### config.mk
export PLATFORM = asap7
export DESIGN_NAME = coreaxitoahbl_ram_rd_ctrl_flat
export DESIGN_NICKNAME = d
export VERILOG_FILES = /design/src/rtl/coreaxitoahbl_ram_rd_ctrl_if.sv /design/src/rtl/coreaxitoahbl_ram_rd_ctrl.sv /design/src/flat_wrapper.sv
export SDC_FILE = /design/constraint.sdc
export NUM_CORES = 1
export LEC_CHECK = 0
export BUFFER_PORTS_ARGS = -buffer_cell BUFx2_ASAP7_75t_R
export CAP_MARGIN = 20
export CELL_PAD_IN_SITES_DETAIL_PLACEMENT = 1
export CELL_PAD_IN_SITES_GLOBAL_PLACEMENT = 1
export CORE_MARGIN = 1.5
export CORE_UTILIZATION = 41
export CORNER = WC
export CTS_BUF_LIST = BUFx16f_ASAP7_75t_R
export CTS_CLUSTER_SIZE = 20
export DETAILED_ROUTE_END_ITERATION = 7
export PLACE_DENSITY_LB_ADDON = 0.1
export SYNTH_ARGS = -nofsm -noshare
export SYNTH_HDL_FRONTEND = slang
export SYNTH_SLANG_ARGS = --single-unit
### constraint.sdc
# times in ps, capacitances in fF
create_clock -name rdCLK -period 340 [get_ports rdCLK]
set_input_delay 0 -clock rdCLK [delete_from_list [all_inputs] [get_ports rdCLK]]
set_output_delay 0 -clock rdCLK [all_outputs]
set_load 0.5 [all_outputs]
### src/rtl/coreaxitoahbl_ram_rd_ctrl_if.sv
// coreaxitoahbl_ram_rd_ctrl_if: command, RAM read port and output stream of the RAM read controller
interface coreaxitoahbl_ram_rd_ctrl_if #(
  parameter int AXI_DWIDTH = 64,
  parameter int AXI_LWIDTH = 4
);
  logic                  start;
  logic [AXI_LWIDTH-1:0] startAddr;
  logic [AXI_LWIDTH-1:0] beatCnt;
  logic                  busy;
  logic [AXI_LWIDTH-1:0] rdAddr;
  logic [AXI_DWIDTH-1:0] rdData;
  logic [AXI_DWIDTH-1:0] outData;
  logic                  outValid;
  logic                  outReady;
  logic                  outLast;
  logic                  done;
  modport master (
    output start, startAddr, beatCnt, rdData, outReady,
    input  busy, rdAddr, outData, outValid, outLast, done
  );
  modport slave (
    input  start, startAddr, beatCnt, rdData, outReady,
    output busy, rdAddr, outData, outValid, outLast, done
  );
endinterface

### src/rtl/coreaxitoahbl_ram_rd_ctrl.sv
// coreaxitoahbl_ram_rd_ctrl: burst reader of the data buffer RAM feeding a 2-entry valid/ready stream
module coreaxitoahbl_ram_rd_ctrl #(
  parameter int AXI_DWIDTH = 64,
  parameter int AXI_LWIDTH = 4
) (
  input logic rdCLK,
  input logic RESETN,
  coreaxitoahbl_ram_rd_ctrl_if.slave bus
);
  localparam int LW = AXI_LWIDTH;
  localparam int DW = AXI_DWIDTH;
  typedef enum logic [1:0] {IDLE, READ, DRAIN} state_t;
  state_t        state_q, state_d;
  logic [LW-1:0] ptr_q, ptr_d, last_q, last_d, beat_q, beat_d, rd_addr_q;
  logic [LW:0]   left_q, left_d;
  logic          done_q, done_d, inflight_q, wp_q, rp_q, pop, issue;
  logic [1:0]    cnt_q;
  logic [2:0]    occ;
  logic [DW-1:0] mem_q [2];
  assign pop          = bus.outValid & bus.outReady;
  assign occ          = {1'b0, cnt_q} + {2'b0, inflight_q} - {2'b0, pop};
  assign issue        = (state_q == READ) && (left_q != '0) && (occ < 3'd2);
  assign bus.rdAddr   = issue ? ptr_q : rd_addr_q;
  assign bus.outValid = cnt_q != 2'd0;
  assign bus.outData  = mem_q[rp_q];
  assign bus.outLast  = bus.outValid && (beat_q == last_q);
  assign bus.busy     = state_q != IDLE;
  assign bus.done     = done_q;
  // burst sequencing: latch command, count issued reads, finish on the last handshake
  always_comb begin
    state_d = state_q;
    ptr_d   = ptr_q;
    left_d  = left_q;
    last_d  = last_q;
    beat_d  = pop ? beat_q + LW'(1) : beat_q;
    done_d  = 1'b0;
    if (state_q == IDLE && bus.start) begin
      state_d = READ;
      ptr_d   = bus.startAddr;
      left_d  = {1'b0, bus.beatCnt} + (LW+1)'(1);
      last_d  = bus.beatCnt;
      beat_d  = '0;
    end
    if (issue) begin
      ptr_d  = ptr_q + LW'(1);
      left_d = left_q - (LW+1)'(1);
      state_d = (left_q == (LW+1)'(1)) ? DRAIN : state_q;
    end
    if (state_q == DRAIN && pop && bus.outLast) begin
      state_d = IDLE;
      done_d  = 1'b1;
    end
  end
  // control registers
  always_ff @(posedge rdCLK or negedge RESETN) begin
    if (!RESETN) begin
      state_q    <= IDLE;
      ptr_q      <= '0;
      left_q     <= '0;
      last_q     <= '0;
      beat_q     <= '0;
      done_q     <= 1'b0;
      inflight_q <= 1'b0;
      rd_addr_q  <= '0;
    end else begin
      state_q    <= state_d;
      ptr_q      <= ptr_d;
      left_q     <= left_d;
      last_q     <= last_d;
      beat_q     <= beat_d;
      done_q     <= done_d;
      inflight_q <= issue;
      rd_addr_q  <= bus.rdAddr;
    end
  end
  // 2-entry output FIFO: capture only the read that is in flight, pop on handshake
  always_ff @(posedge rdCLK or negedge RESETN) begin
    if (!RESETN) begin
      mem_q[0] <= '0;
      mem_q[1] <= '0;
      wp_q     <= 1'b0;
      rp_q     <= 1'b0;
      cnt_q    <= 2'd0;
    end else begin
      if (inflight_q) begin
        mem_q[wp_q] <= bus.rdData;
        wp_q        <= ~wp_q;
      end
      if (pop) rp_q <= ~rp_q;
      cnt_q <= cnt_q + {1'b0, inflight_q} - {1'b0, pop};
    end
  end
endmodule

### src/flat_wrapper.sv
// flat-port wrapper written by rule: the top's interface ports become plain ports
module coreaxitoahbl_ram_rd_ctrl_flat 
#(
  parameter int AXI_DWIDTH = 64,
  parameter int AXI_LWIDTH = 4
)
  (rdCLK, RESETN, bus_start, bus_startAddr, bus_beatCnt, bus_rdData, bus_outReady, bus_busy, bus_rdAddr, bus_outData, bus_outValid, bus_outLast, bus_done);
  coreaxitoahbl_ram_rd_ctrl_if #(.AXI_DWIDTH(AXI_DWIDTH), .AXI_LWIDTH(AXI_LWIDTH)) bus_i ();
  input logic rdCLK;
  input logic RESETN;
  input wire logic [$bits(bus_i.start)-1:0] bus_start;
  input wire logic [$bits(bus_i.startAddr)-1:0] bus_startAddr;
  input wire logic [$bits(bus_i.beatCnt)-1:0] bus_beatCnt;
  input wire logic [$bits(bus_i.rdData)-1:0] bus_rdData;
  input wire logic [$bits(bus_i.outReady)-1:0] bus_outReady;
  output wire logic [$bits(bus_i.busy)-1:0] bus_busy;
  output wire logic [$bits(bus_i.rdAddr)-1:0] bus_rdAddr;
  output wire logic [$bits(bus_i.outData)-1:0] bus_outData;
  output wire logic [$bits(bus_i.outValid)-1:0] bus_outValid;
  output wire logic [$bits(bus_i.outLast)-1:0] bus_outLast;
  output wire logic [$bits(bus_i.done)-1:0] bus_done;
  assign bus_i.start = bus_start;
  assign bus_i.startAddr = bus_startAddr;
  assign bus_i.beatCnt = bus_beatCnt;
  assign bus_i.rdData = bus_rdData;
  assign bus_i.outReady = bus_outReady;
  assign bus_busy = bus_i.busy;
  assign bus_rdAddr = bus_i.rdAddr;
  assign bus_outData = bus_i.outData;
  assign bus_outValid = bus_i.outValid;
  assign bus_outLast = bus_i.outLast;
  assign bus_done = bus_i.done;
  coreaxitoahbl_ram_rd_ctrl #(.AXI_DWIDTH(AXI_DWIDTH), .AXI_LWIDTH(AXI_LWIDTH)) u_core (.rdCLK(rdCLK), .RESETN(RESETN), .bus(bus_i));
endmodule
==> flow_summary.yaml, run 1 <==
status:
  outcome: "complete, but fails checks"
  violations: "negative setup slack"
critical_path:
  arrival_ps: 425
  path_max_fanout: 4
  required_ps: 340
  cp_cell_sequence: "AND5x2, BUFx6f, NOR3x2, BUFx6f, AND3x1, AOI21x1, BUFx3"
  cp-end-kind: "output port"
  slowest_stage: "DFFASRHQNx1"
  crit_type: "reg2out"
  crit_path_frequent_cell: "BUFx6f"
  startpoint_type: "register"
  critPathMaxStageDelay_ps: 94
global_route:
  top_usage_layer: "M2"
  use_m4_pct: 2.387
  grt.m2_usage_pct: 20.89
  grtUsageTotal_pct: 9.361
  grtUsagem3_pct: 19.67
  grt_overflow: 0
  grt_pass1_vias: 9131
  grt_pass1_wl_um: 4670
  grt_max_degree: 61
timing:
  final.period_utilization_pct: 125.1
  hold-worst-slack_ps: 0.2460
  drv_slew: 0
  fin_skew_ps: 12.21
  setup_viol: 215
  worstMarginPinSlew_ps: 149.5
  fmax_ghz: 2.351
  slew-limit-headroom_pct: 53.29
  setup_slack_ps: -85.33
  rsz0062_at_grt: "yes"
  hold_viol: 0
  period_minus_slack_ps: 425.3
  tns_ps: -6826
logic_synthesis:
  synth-main-ff-cell: "DFFASRHQNx1"
  synth.distinct_cells: 35
  yosys-top-cells-area: "DFFASRHQNx1 52%, AO21x1 10%, OA21x2 6.3%, NOR2x1 5.9%, AND2x2 5.6%"
  syn_area_um2: 113.6
  syn_inst: 783
  synthArstFlopShare_pct: 100.0
  ys_ff_latch: 157
  netlist.top_cell.by_area: "DFFASRHQNx1"
  synth_warnings: 1
  yosysTopAreaCellShare_pct: 52.39
  yosysSeqAreaShare_pct: 52.39
  syn_area_per_cell_um2: 0.1451
place:
  place_ws_ps: -22.67
  hpwl_um: 1802
  gp_congestion: 0.5300
  placed_cell_area_um2: 137.9
  dp.cells: 1220
  io_buffers: 147
cells_and_area:
  drive_above_1_share_pct: 55.91
  final_common_cell: "BUFx2"
  n_antenna_cell: 0
  stdcell_count: 1510
  fin_nets: 1451
  fin_area_um2: 183.7
  final_cell_mix: "277 x BUFx2, 157 x DFFASRHQNx1, 157 x TIEHIx1"
  synthToLayoutAreaGrowth_pct: 61.69
pwr:
  peakVddDrop_uv: 4875
  power_density_nw_per_um2: 8354
  leakage_nw: 2732
detailed_routing:
  avgViaCountPerCell: 6.283
  routed_wl_um: 3254
  vias: 9488
  wl_per_cell_um: 2.155
  firstDrtPassIters: 5
  postRouteAntennaNets: 0
  drc: 0
  drt-initial-drc-count: 164
floorplan:
  core_area_um2: 273.9
  fp-row-count: 61
  start_util_pct: 41.47
  dieHeight_um: 19.65
  dieWidth_um: 19.65
  die_area_um2: 386.0
  io_pins: 148
clock_network:
  htreeDepth: 4
  path_clk_slew_ps: 19
  clock_sinks: 157
  cts_tree: "built"
  cts_buffers: 17
  clk_latency_ps: 87
  clockBufferDepth: 2
  cts_root_buf: "BUFx16f"
flow_run:
  drv_cap: 0
hold_path:
  hp-class: "in2reg"
## metal layers
layer  wire [um]  part of all wire [%]
M2          1195                    37
M3          1714                    53
M4           242                   7.4
M5           101                   3.1
M6             0                     0
M7             0                     0
## metrics by stage
stage,util (%),power [mW]
final,67.06,1.535
after global routing,67.06,1.585
after CTS,61.42,1.477
after detailed placement,50.35,0.7480
after global placement,50.35,0.7473
after floorplan,-,0.5658
## cells in the mapped netlist, types with 4 or more instances
cell,count
DFFASRHQNx1,157
AO21x1,135
INVx1,81
NOR2x1,76
AND2x2,73
NAND2x1,70
OA21x2,70
BUFx2,46
AND3x1,14
XNOR2x2,7
OR3x1,6
AOI21x1,5
OA211x2,5
AND4x1,4
AO221x1,4
OR4x1,4
## repair_timing
item | in CTS | in global routing
endpoints found under the hold margin | 201 | 4
setup buffers | 31 | 34
hold buffers | 168 | 4
pin swaps | 14 | 62
gates cloned | 14 | 21
endpoints found under the setup margin | 168 | 209
## final cells by class
| cell class | count | area, um2 |
|---|---|---|
| Fill cell | 2026 | 90.24 |
| Sequential cell | 157 | 59.52 |
| Multi-Input combinational cell | 495 | 54.27 |
| Timing Repair Buffer | 464 | 48.42 |
| Tie cell | 157 | 6.867 |
| Clock buffer | 17 | 5.453 |
| Inverter | 83 | 3.776 |
| Tap cell | 122 | 3.558 |
| Clock inverter | 15 | 1.837 |
## path summary, 6_finish.rpt
kind / slack (ps) / startpoint / cells after the start / endpoint
worst max-delay path: -85 / u_core.left_q[3] / 7 / bus_rdAddr[2]
worst min-delay path: 0.2 / bus_rdData[46] / 4 / u_core.mem_q[46]
worst max register to register: -74 / u_core.left_q[1] / 9 / u_core.rd_addr_q[2]
worst min register to register: 101 / u_core.mem_q[33] / 2 / u_core.mem_q[33]
max in group asynchronous: 248 / RESETN / 5 / u_core.left_q[3]
min in group asynchronous: 16 / RESETN / 5 / u_core.mem_q[107]
## critical path: cells and delay by family, from the launching register on
kind / cells / cell delay, ps
AOI/OAI and AO/OA: 1 / 20
and+or+nand+nor: 3 / 129
DFF: 1 / 94
buffers and inverters: 3 / 94
## registers in the layout, summed over array words and instances, names as in the netlist, 2 cells and up
name and count:
u_core.rd_addr_q 4, u_core.beat_q 4, u_core.last_q 4, u_core.mem_q 128, u_core.state_q 2, u_core.ptr_q 4, u_core.left_q 5, u_core.cnt_q 2
## power breakdown
group / total, mW / switching [mW] / internal [mW] / leakage, nW
logic: 0.768 / 0.289 / 0.477 / 2280
registers: 0.273 / 0.00839 / 0.264 / 303
clock network: 0.493 / 0.206 / 0.287 / 144
total: 1.53 / 0.504 / 1.03 / 2730
## cells by family (layout without fill, tap and decap cells)
logic type | count (synthesis) | in the layout | share of synthesized area [%]
buf+inv | 131 | 579 | 6.443
simple gates | 256 | 256 | 20.34
other cells | 1 | 157 | 0.03850
flops | 157 | 157 | 52.39
xor+xnor | 10 | 10 | 1.412
compound gates | 228 | 229 | 19.38
Note: power is estimated with default switching activity, not from simulation.
==> run 2: changes to the inputs <==
--- a/config.mk
+++ b/config.mk
@@ -10,12 +10,13 @@
 export CELL_PAD_IN_SITES_DETAIL_PLACEMENT = 1
 export CELL_PAD_IN_SITES_GLOBAL_PLACEMENT = 1
 export CORE_MARGIN = 1.5
-export CORE_UTILIZATION = 41
+export CORE_UTILIZATION = 38
 export CORNER = WC
 export CTS_BUF_LIST = BUFx16f_ASAP7_75t_R
 export CTS_CLUSTER_SIZE = 20
 export DETAILED_ROUTE_END_ITERATION = 7
-export PLACE_DENSITY_LB_ADDON = 0.1
+export PLACE_DENSITY = 0.71
+export RECOVER_POWER = 25
 export SYNTH_ARGS = -nofsm -noshare
 export SYNTH_HDL_FRONTEND = slang
 export SYNTH_SLANG_ARGS = --single-unit
==> run 2 against run 1 <==
  * Clock skew decreased by 2.5 ps
  * Register-to-register slack better by 5 ps
  * Largest cell class unchanged
  * Critical path depth unchanged
  * Routed wire length grew 8.8%
  * The flow still finishes with violations (negative setup slack)
  * First-iteration DRC count increased by 18%
  * Critical endpoint unchanged
==> flow_summary.yaml, run 2 (synthesis gave the netlist of run 1 again) <==
status:
  outcome: "complete, but fails checks"
  violations: "negative setup slack"
timing:
  drv_slew: 0
  hold-worst-slack_ps: 2.021
  rsz0062_at_grt: "yes"
  period_minus_slack_ps: 425.9
  setup_slack_ps: -85.86
  worstMarginPinSlew_ps: 168.8
  fmax_ghz: 2.348
  slew-limit-headroom_pct: 47.25
  tns_ps: -6648
  final.period_utilization_pct: 125.3
  fin_skew_ps: 9.707
  hold_viol: 0
  setup_viol: 212
detailed_routing:
  routed_wl_um: 3541
  postRouteAntennaNets: 0
  vias: 9761
  m3_wirelength_um: 1900
  wl_m2_um: 1256
  drc: 0
  avgViaCountPerCell: 6.413
  firstDrtPassIters: 6
  drt-initial-drc-count: 194
  wl_per_cell_um: 2.327
  wl_m4_um: 275
critical_path:
  crit_end: "bus_rdAddr[2]"
  startpoint_type: "register"
  required_ps: 340
  crit_type: "reg2out"
  r2r_setup_slack_ps: -69
  path_max_fanout: 5
  cp-end-kind: "output port"
  r2r_cells: 8
  timing.rr.end: "u_core.ptr_q[2]"
  arrival_ps: 426
  crit_start: "u_core.left_q[3]"
  reg2reg_from: "u_core.left_q[2]"
cells_and_area:
  drive_above_1_share_pct: 54.08
  n_antenna_cell: 0
  fin_area_um2: 183.7
  regMostFlops: "u_core.mem_q"
  reg_top3: "u_core.mem_q x128, u_core.left_q x5"
  synthToLayoutAreaGrowth_pct: 61.70
  final_common_cell: "BUFx2"
  fin_nets: 1461
  final_cell_mix: "297 x BUFx2, 157 x DFFASRHQNx1, 157 x TIEHIx1"
  largest_reg_flops: 128
  num-fill-cells: 2088
  multi_input_area_um2: 55.13
  regArea_um2: 59.52
  stdcell_count: 1522
floorplan:
  start_util_pct: 38.77
  io_pins: 148
  die_area_um2: 411.7
  fp-row-count: 63
  core_area_um2: 293.0
  dieWidth_um: 20.29
  dieHeight_um: 20.29
place:
  gp_congestion: 0.5359
  placed_cell_area_um2: 136.3
  dp.cells: 1215
  hpwl_um: 1843
  io_buffers: 147
global_route:
  grt_pass1_wl_um: 4789
  grt_overflow: 0
  grtUsageTotal_pct: 9.153
  grt_max_degree: 59
  grt_pass1_vias: 9046
clock_network:
  htreeDepth: 4
  cts_buffers: 17
  clockBufferDepth: 2
  clock_sinks: 157
  cts_root_buf: "BUFx16f"
  clk_latency_ps: 85
  cts_tree: "built"
  path_clk_slew_ps: 18
pwr:
  peakVddDrop_uv: 4514
  p_total_mw: 1.493
  power_density_nw_per_um2: 8129
  leakage_nw: 2802
hold_path:
  hp-class: "in2reg"
flow_run:
  drv_cap: 0
==> run 2: worst min-delay path by stage <==
| stage | slack, ps | from | depth (start not counted) | endpoint |
|---|---|---|---|---|
| after floorplan | -28 | RESETN | 0 | u_core.beat_q[0] |
| after global placement | 29 | RESETN | 1 | u_core.mem_q[0] |
| after detailed placement | 29 | RESETN | 1 | u_core.mem_q[61] |
| after CTS | 0.03 | bus_rdData[1] | 4 | u_core.mem_q[65] |
| after global routing | -2 | bus_rdData[42] | 4 | u_core.mem_q[42] |
| final | 2 | bus_rdData[5] | 4 | u_core.mem_q[5] |
==> run 2: power breakdown <==
group | switching [mW] | total, mW | leakage, nW | internal (mW)
clock | 0.187 | 0.466 | 134 | 0.279
sequential | 0.00800 | 0.273 | 303 | 0.265
combinational | 0.285 | 0.754 | 2360 | 0.467
==> run 2: cell type report <==
class                           count  share of cell area, %
Tap cell                          126                  2.000
Inverter                           83                  2.056
Timing Repair Buffer              473                  26.31
Clock inverter                     13                 0.5238
Multi-Input combinational cell    496                  30.01
Clock buffer                       17                  2.968
Tie cell                          157                  3.738
Sequential cell                   157                  32.40
==> run 2: metrics by stage <==
stage               worst slack (ps)  util [%]
CTS                           -87.24     56.29
finish                        -85.86     62.70
floorplan                     -32.50         -
detailed placement            -24.96     46.50
global placement              -22.93     46.50
global route                  -100.1     62.70
==> run 2: timing repair <==
action                                 in CTS  in global routing
pin swaps                                  31                 61
endpoints found under the hold margin     198                 19
gates cloned                               19                 21
setup endpoints to repair                 184                200
hold buffers                              167                 19
setup buffers                              19                 41
==> run 2: worst max-delay path, stage by stage (launching register included) <==
cell	delay (ps)
DFFASRHQNx1	96
AND5x2	60
BUFx6f	29
NOR3x2	26
BUFx6f	34
AND3x1	42
AOI21x1	21
BUFx3	31
==> run 2: routing by layer <==
| metal | global-route usage, % | part of all wire (%) | up-vias |
|---|---|---|---|
| M1 | - | - | 3571 |
| M2 | 19.55 | 35 | 5558 |
| M3 | 19.99 | 54 | 526 |
| M4 | 2.492 | 7.8 | 106 |
| M5 | 2.365 | 3.1 | 0 |
| M6 | 0 | 0 | 0 |
| M7 | 0 | 0 | - |
